File: src/rtl/ce_step_gen.sv
// Clock-enable generator: prescaled free-run CE, or one debounced CE per button press.
// The debounce FSM runs in both modes; only the CE source depends on MODE.
//
// state      | meaning
// -----------+------------------------------------------------------
// ST_STABLE0 | button settled low, BTN_DB=0
// ST_CHK1    | BTN_S went high, counting stable-high samples, BTN_DB=0
// ST_STABLE1 | button settled high, BTN_DB=1
// ST_CHK0    | BTN_S went low, counting stable-low samples, BTN_DB=1
module ce_step_gen #(
  parameter int DIV_W  = 16,
  parameter int DB_CNT = 20
) (
  input  logic             CLK,
  input  logic             R,
  input  logic             MODE,
  input  logic             RUN,
  input  logic [DIV_W-1:0] DIV,
  input  logic             BTN,
  output logic             BTN_DB,
  output logic             CE
);

  localparam int CW = $clog2(DB_CNT + 1);
  localparam logic [CW-1:0] DB_LAST = CW'(DB_CNT - 1);

  localparam logic [1:0] ST_STABLE0 = 2'd0;
  localparam logic [1:0] ST_CHK1    = 2'd1;
  localparam logic [1:0] ST_STABLE1 = 2'd2;
  localparam logic [1:0] ST_CHK0    = 2'd3;

  logic             btn_m;
  logic             btn_s;
  logic [1:0]       state;
  logic [1:0]       state_nxt;
  logic [CW-1:0]    db_cnt;
  logic [CW-1:0]    db_cnt_nxt;
  logic [CW-1:0]    db_inc;
  logic             btn_db_nxt;
  logic             press;
  logic [DIV_W-1:0] cnt;
  logic             mode_q;

  assign db_inc = db_cnt + CW'(1);

  // The sample that enters CHKx counts as the first stable one, so the level
  // flips after exactly DB_CNT consecutive agreeing samples of BTN_S.
  always_comb begin
    state_nxt  = state;
    db_cnt_nxt = db_cnt;
    press      = 1'b0;
    case (state)
      ST_STABLE0: begin
        if (btn_s) begin
          if (DB_CNT == 1) begin
            state_nxt = ST_STABLE1;
            press     = 1'b1;
          end else begin
            state_nxt  = ST_CHK1;
            db_cnt_nxt = '0;
          end
        end
      end
      ST_CHK1: begin
        if (!btn_s) begin
          state_nxt = ST_STABLE0;
        end else if (db_inc == DB_LAST) begin
          state_nxt = ST_STABLE1;
          press     = 1'b1;
        end else begin
          db_cnt_nxt = db_inc;
        end
      end
      ST_STABLE1: begin
        if (!btn_s) begin
          if (DB_CNT == 1) begin
            state_nxt = ST_STABLE0;
          end else begin
            state_nxt  = ST_CHK0;
            db_cnt_nxt = '0;
          end
        end
      end
      ST_CHK0: begin
        if (btn_s) begin
          state_nxt = ST_STABLE1;
        end else if (db_inc == DB_LAST) begin
          state_nxt = ST_STABLE0;
        end else begin
          db_cnt_nxt = db_inc;
        end
      end
      default: state_nxt = ST_STABLE0;
    endcase
  end

  assign btn_db_nxt = (state_nxt == ST_STABLE1) || (state_nxt == ST_CHK0);

  always_ff @(posedge CLK) begin
    if (R) begin
      btn_m  <= 1'b0;
      btn_s  <= 1'b0;
      state  <= ST_STABLE0;
      db_cnt <= '0;
      BTN_DB <= 1'b0;
      CE     <= 1'b0;
      cnt    <= '0;
      mode_q <= MODE;
    end else begin
      btn_m  <= BTN;
      btn_s  <= btn_m;
      state  <= state_nxt;
      db_cnt <= db_cnt_nxt;
      BTN_DB <= btn_db_nxt;
      mode_q <= MODE;
      if (MODE != mode_q) begin
        cnt <= '0;
        CE  <= 1'b0;
      end else if (MODE) begin
        cnt <= '0;
        CE  <= press;
      end else if (RUN) begin
        // >= rather than == so a DIV lowered below CNT wraps at once
        if (cnt >= DIV) begin
          cnt <= '0;
          CE  <= 1'b1;
        end else begin
          cnt <= cnt + DIV_W'(1);
          CE  <= 1'b0;
        end
      end else begin
        CE <= 1'b0;
      end
    end
  end

endmodule
File: config.mk
export PLATFORM = asap7
export DESIGN_NAME = ce_step_gen
export DESIGN_NICKNAME = d
export VERILOG_FILES = /design/src/rtl/ce_step_gen.sv
export SDC_FILE = /design/constraint.sdc
export NUM_CORES = 1
export LEC_CHECK = 0
export BUFFER_PORTS_ARGS = -buffer_cell BUFx2_ASAP7_75t_R
export CAP_MARGIN = 10
export CORE_MARGIN = 1.2
export CORE_UTILIZATION = 35
export CORNER = TC
export CTS_CLUSTER_SIZE = 20
export DETAILED_ROUTE_END_ITERATION = 10
export GPL_TIMING_DRIVEN = 0
export PLACE_DENSITY = 0.56
export REMOVE_ABC_BUFFERS = 1
export SLEW_MARGIN = 20
export SYNTH_ARGS = -nofsm -noshare
export SYNTH_HDL_FRONTEND = slang
export SYNTH_SLANG_ARGS = --single-unit
File: constraint.sdc
# times in ps, capacitances in fF
create_clock -name CLK -period 343 [get_ports CLK]
set_input_delay 68.6 -clock CLK [delete_from_list [all_inputs] [get_ports CLK]]
set_output_delay 68.6 -clock CLK [all_outputs]
set_load 3 [all_outputs]
Word-level counts from Yosys, hierarchy flattened
Index checks and enable logic that the tools add are counted.
{"block": "classes", "n_addsub": 2, "magnitude_cmp": 1, "eq_ne": 11, "mux": 20, "reduce_logical": 5}
{"operator": "5-bit 2-to-1 mux", "count": 5}
{"operator": "5-bit case mux with 4 select lines", "count": 1}
{"operator": "16-bit by 1-bit adder with 16-bit output (second input constant)", "count": 1}
{"operator": "16-bit greater-or-equal comparator", "count": 1}
{"operator": "16-bit 2-to-1 mux", "count": 1}
{"operator": "2-bit 2-to-1 mux", "count": 6}
{"operator": "2-bit equality test (second input constant)", "count": 4}
{"operator": "2-bit inequality test (second input constant)", "count": 4}
{"operator": "2-bit case mux with 4 select lines", "count": 1}
{"operator": "1-bit 2-to-1 mux", "count": 6}
{"operator": "5-bit by 1-bit adder with 5-bit output (second input constant)", "count": 1}
{"operator": "5-bit equality test (second input constant)", "count": 1}
{"operator": "4-bit AND reduction", "count": 1}
{"operator": "3-bit OR reduction", "count": 1}
{"operator": "2-bit by 1-bit equality test with 1-bit output (second input constant)", "count": 1}
{"operator": "2-bit logical NOT", "count": 1}
{"operator": "2-bit OR reduction", "count": 1}
{"operator": "1-bit logical OR", "count": 1}
{"operator": "1-bit inequality test", "count": 1}
{"block": "totals", "reg_bits": 28, "in_bits": 21, "elab_cells": 47}

Logic depth before layout (Yosys ltp)
Gate-level depths: netlist of the first run.
{"block": "depth", "ltp_word": 7, "mapped_depth": 8, "ltp_nobuf": 6}

Worst setup path before layout of the first run
No wires, ideal clock.
{"block": "synth_timing", "path_type": "reg2reg", "from": "register cnt[5]", "to": "register cnt[14]", "setup_ps": 14.9, "arrival_ps": 337.8, "path_slack_ps": -9.7, "stages_incl_launch_ff": 7, "synth_period_minus_slack_ps": 352.7, "cell_sequence": "DFFHQNx1 -> OR2x2 -> OR5x1 -> OR5x1 -> OR5x1 -> XOR2x2 -> AND2x4"}
{"block": "synth_via", "elab_chain_len": 2, "word_cells_on_any_way": 3}
{"element": "start: declaration", "line": "41", "source": "logic [DIV_W-1:0] cnt;"}
{"element": "start signal: assignment", "line": "128", "source": "cnt <= cnt + DIV_W'(1);"}
{"element": "16-bit by 1-bit adder with 16-bit output / 16-bit greater-or-equal comparator (equally long branches)", "line": "128, 124"}
{"element": "16-bit 2-to-1 mux (*)", "line": "124", "source": "if (cnt >= DIV) begin"}
Every way passes the cells marked *; elsewhere a longest branch is shown, timed or not.
A chain may end at the register's enable or synchronous reset.

Worst setup path after layout of the first run
{"block": "layout_timing", "from": "register cnt[2]", "to": "register cnt[14]"}
Same word-level chain as after synthesis.

==> metrics, run 1 <==
status completed; WL/cell around 1.6 um; Final ANT Viol Nets 0; final max-slew violation count 0; HPWL Detailed 285.2 um; Mean Syn Cell Area 0.1310 um2; CTS max path bufs 2; Worst Slack Setup Final 16.83 ps; dpl cell area 24.55 um2; leakage 22.50 nW; Setup violations, final 0; CTS Buf Count 3; row count 28; sequential area share after synthesis 0.3644; RSZ-0062 raised after global routing no; vias in the first global route 1556; most frequent cells in the layout DFFHQNx1, BUFx2, INVx1; initial DRC count 14; final core occ 0.4345; min Tclk post-route 326.2 ps; FF-to-FF End cnt[14]; Sum Neg Setup Slack 0 ps; Via density 6.378; total power between 0.1 and 0.15 mW; DRC Markers 0; total wire length 389 um; maxcap violations 0; Yosys reg bits 27; asr flop ratio synth 0; clk sinks 27; most common cell after layout, fill and taps aside DFFHQNx1; Setup crit end cnt[14]; CTS tree done; port bufs 22; synthesized area 21.61 um2; GRT Util Overall 0.04810; nets 215; Hold Crit Class input port to register; I/O pin count 23; layout cell share with drive strength beyond 1 0.4093; worst r2r src cnt[2]; crit path max fanout 3; first-pass GRT wire length 646 um; CP required about 380 ps; Layout area overhead 18.22%; Seq. cell area 7.873 um2; crit path launch cnt[2]; Final Cycle Share 0.9509; CTS root buf BUFx2; Reg clk slew, reported paths about 48 ps; type of origin of the critical path register; flop2flop setup slack 17 ps; Cells after Synth 165; Slew HR 0.7920; grt ovf 0; H-tree levels 1; Fill cells 327; design area ~26 um2; Synth Warn # 1; Synth cell types 25; die area 105.2 um2; GP Congestion roughly 0.53; Initial Util 0.3676; ant diodes 0; Final Hold Fails 0; Primary FF master, synth DFFHQNx1; dpl ws -40.50 ps; slew at the pin with the worst max-slew slack 66.55 ps; worst vdd ir about 0.0016 V; cts hold-fix bufs 0; largest net degree at the start of global routing 17; combined area of the multi-input logic cells 13.05 um2; Die W 10.26 um; First-pass DRT Iterations 3; P per Cell Area 5793 nW/um2; WP data arrival approximately 370 ps; Max Clock Freq ~3100 MHz; core area 58.79 um2; WS Path Type register to register; Post-Route Skew 6.008 ps; R2R depth 6; Chip Height between 10 and 15 um; Clk Latency, worst-skew pair between 50 and 60 ps; crit path capture type register; vias approximately 1600
-- how the worst min path moves through the flow --
| stage | depth (start not counted) | slack (ps) | end | startpoint |
|---|---|---|---|---|
| after floorplan | 1 | 48 | btn_s | btn_m |
| after global placement | 1 | 50 | btn_s | btn_m |
| after detailed placement | 1 | 51 | btn_s | btn_m |
| after CTS | 1 | 14 | mode_q | MODE |
| after global routing | 1 | 10 | mode_q | MODE |
| final | 1 | 16 | mode_q | MODE |
-- cell families after synthesis --
family | share of synthesized area
AO/OA/AOI/OAI | 0.1640
buffers and inverters | 0.03981
XOR/XNOR | 0.09649
adder cells (fa/ha/maj) | 0.01215
AND/OR/NAND/NOR | 0.3232
flip-flops | 0.3644
-- per-layer routing --
metal	GRT usage	wire length, um	share of wire	vias to the layer above
M1	-	-	-	642
M2	0.1049	159	0.41	865
M3	0.09415	184	0.47	66
M4	0.01661	30	0.077	15
M5	0.01808	15	0.039	0
M6	0	0	0	0
M7	0	0	0	-
-- what timing repair did --
action                     CTS  global route
setup endpoints to repair    3             6
setup buffers                6             0
pin swaps                    2             0
hold endpoints to repair     0             0
resized for setup            0             1
-- Yosys cell counts (7+ instances only) --
cell type / n / area share
OR4x1: 9 / 0.043
AND2x2: 10 / 0.040
NAND2x1: 11 / 0.045
DFFHQNx1: 27 / 0.36
AO21x1: 10 / 0.040
XNOR2x2: 9 / 0.067
OR3x1: 9 / 0.036
INVx1: 13 / 0.026
AND3x1: 12 / 0.049
OR2x2: 10 / 0.040
OR5x1: 7 / 0.038
-- state kept, by name, summed over array words and instances, names as in the netlist --
name	count
cnt	16
db_cnt	5
BTN_DB	1
CE	1
btn_m	1
btn_s	1
mode_q	1
state	1
-- power breakdown --
part	total (mW)	switching (mW)	internal [mW]
registers	0.0935	0.000744	0.0927
logic	0.0140	0.00655	0.00742
clock network	0.0405	0.0285	0.0120
-- through the flow --
stage | cells | hold WS (ps)
2_1_floorplan | 161 | 47.69
3_3_place_gp | 239 | 50.28
3_5_place_dp | 239 | 51.46
4_1_cts | 249 | 13.75
5_1_grt | 249 | 10.37
6_report | 249 | 15.54
-- cell type report --
cell class / count / area share
well taps: 56 / 0.06393
multi-input cells: 121 / 0.5108
inverters: 13 / 0.02226
repair buffers: 28 / 0.08333
clock buffers: 4 / 0.01142
flip-flops and latches: 27 / 0.3082
-- worst max-delay path, cell delays in order (launching register included) --
cell and delay, ps:
DFFHQNx1 64, OR2x2 30, OR5x1 55, OR5x1 47
OR5x1 61, XOR2x2 41, AND2x4 18
Power figures use the tool's default switching activity.
==> run 2, diff against run 1 <==
- ABC_AREA: default -> 1
- PLACE_DENSITY: 0.56 -> 0.55
==> run 2 against run 1 <==
Effect of this change: via count grew 6.2%; non-clock buffer count shrank 3; sequential power is essentially flat; first-iteration DRC count grew 140%; utilization shrank 1.5 points; synthesized cell count grew 41%; final cell count grew 29%; flip-flop and latch count is the same; combinational power grew 56%; largest cell class unchanged; largest power group unchanged.
==> metrics, run 2 <==
Mean Syn Cell Area approximately 0.12 um2; dpl ws 18.31 ps; CTS tree done; core area 77.45 um2; Synth Warn # 1; initial DRC count 33; Max Clock Freq ~3200 MHz; Post-Route Skew 5.668 ps; Final Hold Fails 0; H-tree levels 1; Clk Latency, worst-skew pair 54 ps; Die W 11.43 um; cts hold-fix bufs 0; clk sinks 27; CTS Buf Count 3; GRT Util Overall 0.04012; Largest regs cnt x16, db_cnt x5; worst vdd ir 0.002022 V; synthesized area 28.55 um2; final cell count without fillers 320; slew at the pin with the worst max-slew slack 86.24 ps; CTS max path bufs 2; Via density 5.269; most common cell after layout, fill and taps aside INVx1; HPWL Detailed 334.7 um; Chip Height 11.43 um; type of origin of the critical path register; RSZ-0062 raised after global routing no; DRC Markers 0; sequential area share after synthesis 0.2758; final max-slew violation count 0; I/O pin count 23; first-pass GRT wire length 710 um; worst r2r src cnt[13]; Seq. cell area 7.888 um2; Final ANT Viol Nets 0; synth top area cells DFFHQNx1, NAND2x1, OAI21x1, AOI21x1, NOR2x1; grt ovf 0; Setup violations, final 0; crit path launch cnt[13]; die area 130.7 um2; GP Congestion 0.5280; most frequent cells in the layout INVx1, NAND2x1, DFFHQNx1; Layout area overhead 13.79%; WS Path Type register to register; area leader, netlist DFFHQNx1; row count 32; maxcap violations 0; port bufs 22; leakage 27.60 nW; vias about 1700; Yosys reg bits 27; nets between 200 and 300; Worst Slack Setup Final about 27 ps; most frequent cell after synthesis INVx1; CTS root buf BUFx2; WL/cell 1.247 um; Final Cycle Share 0.9200; Initial Util 0.3686; combined area of the multi-input logic cells roughly 18 um2; status completed; Top reg by flops cnt; WP data arrival 359 ps; Reg clk slew, reported paths around 51 ps; Primary FF master, synth DFFHQNx1; Hold Crit Start MODE; commonest cells in the netlist INVx1, NAND2x1, DFFHQNx1; Fill cells 420; largest net degree at the start of global routing 17; crit path max fanout 7; min Tclk post-route about 320 ps; max reg flops 16; Cells after Synth approximately 230; Yosys top cell area share 0.2758; cell count after placement roughly 320; layout cell share with drive strength beyond 1 0.3320; ant diodes 0; Slew HR 0.7305; Post-CTS Setup Inserts 0; Hold Crit Class input port to register; P per Cell Area about 5700 nW/um2; Synth cell types 26; First-pass DRT Iterations 2; crit path capture type register; vias in the first global route 1709; total wire length 399 um; asr flop ratio synth 0; CP required ~390 ps
## run 2: cell types whose count changed after synthesis, moves of 6 or more
cell,delta
NOR2x2,+13
OR3x1,-7
AND3x1,-6
OR5x1,-7
INVx1,+21
OR4x1,-9
NAND2x1,+17
XOR2x2,+6
AO21x1,-7
NOR2x1,+19
AOI21x1,+17
OAI21x1,+15
## run 2: per-layer routing
| layer | vias up | routed length [um] | global-route usage |
|---|---|---|---|
| M4 | 17 | 18 | 0.01136 |
| M7 | - | 0 | 0 |
| M6 | 0 | 0 | 0 |
| M2 | 867 | 183 | 0.09732 |
| M5 | 0 | 18 | 0.01359 |
| M3 | 44 | 179 | 0.07364 |
| M1 | 758 | - | - |
## run 2: path summary, 6_finish.rpt
kind | depth (start not counted) | slack (ps) | to
max | 11 | 27 | cnt[8]
min | 1 | 10 | mode_q
max reg2reg | 11 | 27 | cnt[8]
min reg2reg | 1 | 49 | btn_s
## run 2: report_power, final
group	switching, mW	leakage [nW]	total [mW]	internal (mW)
Combinational	0.0120	20.7	0.0219	0.00988
Sequential	0.000853	5.99	0.0938	0.0930
Clock	0.0305	0.921	0.0685	0.0379
Total	0.0434	27.6	0.184	0.141
## run 2: cells by family (layout without fill, tap and decap cells)
logic type | count (synthesis) | count (layout) | synth area share
AOI/OAI and AO/OA | 47 | 47 | 0.1864
and+or+nand+nor | 95 | 95 | 0.3330
buffers and inverters | 41 | 65 | 0.07916
DFF | 27 | 27 | 0.2758
xor gates and xnor gates | 22 | 22 | 0.1256
## run 2: per-stage QoR
| stage | util | TNS (ps) | power, mW | area, um2 | hold slack, ps |
|---|---|---|---|---|---|
| after floorplan | - | 0 | 0.1115 | 27.91 | 47.69 |
| after global placement | 0.4051 | -240.6 | 0.1191 | 31.38 | 49.11 |
| after detailed placement | 0.4108 | 0 | 0.1202 | 31.81 | 49.64 |
| after CTS | 0.4192 | 0 | 0.1871 | 32.47 | 7.639 |
| after global routing | 0.4194 | 0 | 0.1905 | 32.48 | 5.157 |
| final | 0.4194 | 0 | 0.1842 | 32.48 | 9.959 |
## run 2: cell type report
| cell class | count | area share |
|---|---|---|
| Sequential cell | 27 | 0.2428 |
| Tap cell | 64 | 0.05745 |
| Clock buffer | 4 | 0.02020 |
| Inverter | 36 | 0.04982 |
| Timing Repair Buffer | 25 | 0.06284 |
| Multi-Input combinational cell | 164 | 0.5669 |
## run 2: what timing repair did
action                     in CTS  in global routing
hold endpoints to repair        0                  0
gates resized for setup         0                  1
setup endpoints to repair       0                  4
## run 2: critical path: stages (launching register included)
cell and delay (ps):
DFFHQNx2 86, XNOR2x1 34, NOR2x2 18, NAND2x2 16
INVx3 10, NAND2x2 14, INVx2 9, AOI21x1 12
OAI21x1 34, BUFx6f 35, BUFx6f 23, NOR2x2 10
==> run 3, diff against run 2 <==
- ABC_AREA: 1 -> default
- CAP_MARGIN: 10 -> default
- GPL_TIMING_DRIVEN: 0 -> default
- PLACE_DENSITY: 0.55 -> 0.56
==> run 3 against run 2 <==
Effect of this change: clock power is 28% lower; wire length is 7.0% lower; final cell count shrank 21%; cell area shrank 20%; critical path type unchanged; critical endpoint is now cnt[14]; largest cell class unchanged.
==> metrics, run 3 (synthesis results as in run 1) <==
status completed; vias 1533; final core occ 0.4422; Top reg by flops cnt; initial DRC count 20; Die W 10.26 um; Fill cells 314; Hold Crit Class input port to register; M4 routed WL 29 um; I/O pin count 23; slew at the pin with the worst max-slew slack 60.21 ps; type of origin of the critical path register; Largest regs cnt x16, db_cnt x5; CP Buf/Inv Count 0; most frequent cells in the layout DFFHQNx1, BUFx2, INVx1; largest net degree at the start of global routing 17; maxcap violations 0; HPWL Detailed 296.3 um; WP data arrival 371 ps; Post-Route Skew 5.212 ps; most common cell after layout, fill and taps aside DFFHQNx1; Slew HR 0.8118; crit path cell chain OR2x2 -> OR5x1 -> OR5x1 -> OR5x1 -> XOR2x2 -> AND2x4; Initial Util 0.3676; cell mode on critical path OR5x1; P per Cell Area 6074 nW/um2; ant diodes 0; Max Clock Freq 3036 MHz; crit-path leading delay family simple AND/OR/NAND/NOR gates; cts hold-fix bufs 0; CTS Buf Count 3; core area 58.79 um2; design area 26.00 um2; total wire length about 370 um; max reg flops 16; Post-CTS Setup Inserts 1; cts repair resizes 0; first-pass GRT wire length 625 um; WS Path Type register to register; port bufs 22; crit path capture type register; layout cell share with drive strength beyond 1 0.4192; grt ovf 0; DRC Markers 0; total power 0.1579 mW; worst vdd ir 0.001486 V; CP max stage cell OR5x1; Via density 6.035; GP Congestion 0.5436; leakage 23.58 nW; CTS tree done; final max-slew violation count 0; nets 220; row count 28; CTS root buf BUFx2; clk sinks 27; Chip Height around 10 um; Final Hold Fails 0; Clk Latency, worst-skew pair 52 ps; WL M2 roughly 150 um; Sum Neg Setup Slack 0 ps; Max stage delay on crit path 63 ps; GRT Util Overall 0.04647; CTS max path bufs 2; Final ANT Viol Nets 0; Setup violations, final 0; M3 routed WL 173 um; RSZ-0062 raised after global routing no; Worst Slack Setup Final between 10 and 15 ps; crit path max fanout 6; Final Cycle Share 0.9603; dpl cell area 25.49 um2; min Tclk post-route roughly 330 ps; First-pass DRT Iterations 4; H-tree levels 1; Layout area overhead 20.31%; die area 105.2 um2; vias in the first global route 1467; dpl ws -13.90 ps; CP required approximately 380 ps; Reg clk slew, reported paths 46 ps; WL/cell 1.461 um
[run 3: report_power, final]
group / switching (mW) / internal, mW / total (mW)
clock: 0.0282 / 0.0213 / 0.0496
combinational: 0.00679 / 0.00821 / 0.0150
sequential: 0.000593 / 0.0927 / 0.0933
total: 0.0356 / 0.122 / 0.158
[run 3: worst paths after layout]
kind | endpoint | slack [ps] | cells past startpoint | from
setup reg to reg | cnt[14] | 14 | 6 | cnt[4]
hold reg to reg | btn_s | 48 | 1 | btn_m
hold / removal | mode_q | 15 | 1 | MODE
setup / recovery | cnt[14] | 14 | 6 | cnt[4]
[run 3: layout make-up]
class,instances,area [um2],share of cell area
multi-input cells,121,12.87,0.4952
repair buffers,33,2.624,0.1010
clock buffers,4,0.4228,0.01626
well taps,56,1.633,0.06282
flip-flops and latches,27,7.873,0.3029
inverters,13,0.5686,0.02187
[run 3: metrics by stage]
step | hold slack [ps] | instances
after CTS | 12.26 | 254
after floorplan | 47.69 | 161
after detailed placement | 49.44 | 249
after global routing | 7.791 | 254
final | 14.57 | 254
after global placement | 49.96 | 249
[run 3: per-layer routing]
layer | vias up | share of wire | GRT usage
M7 | - | 0 | 0
M6 | 0 | 0 | 0
M5 | 0 | 0.043 | 0.01890
M4 | 15 | 0.078 | 0.01701
M3 | 72 | 0.47 | 0.09202
M2 | 794 | 0.41 | 0.09826
M1 | 652 | - | -
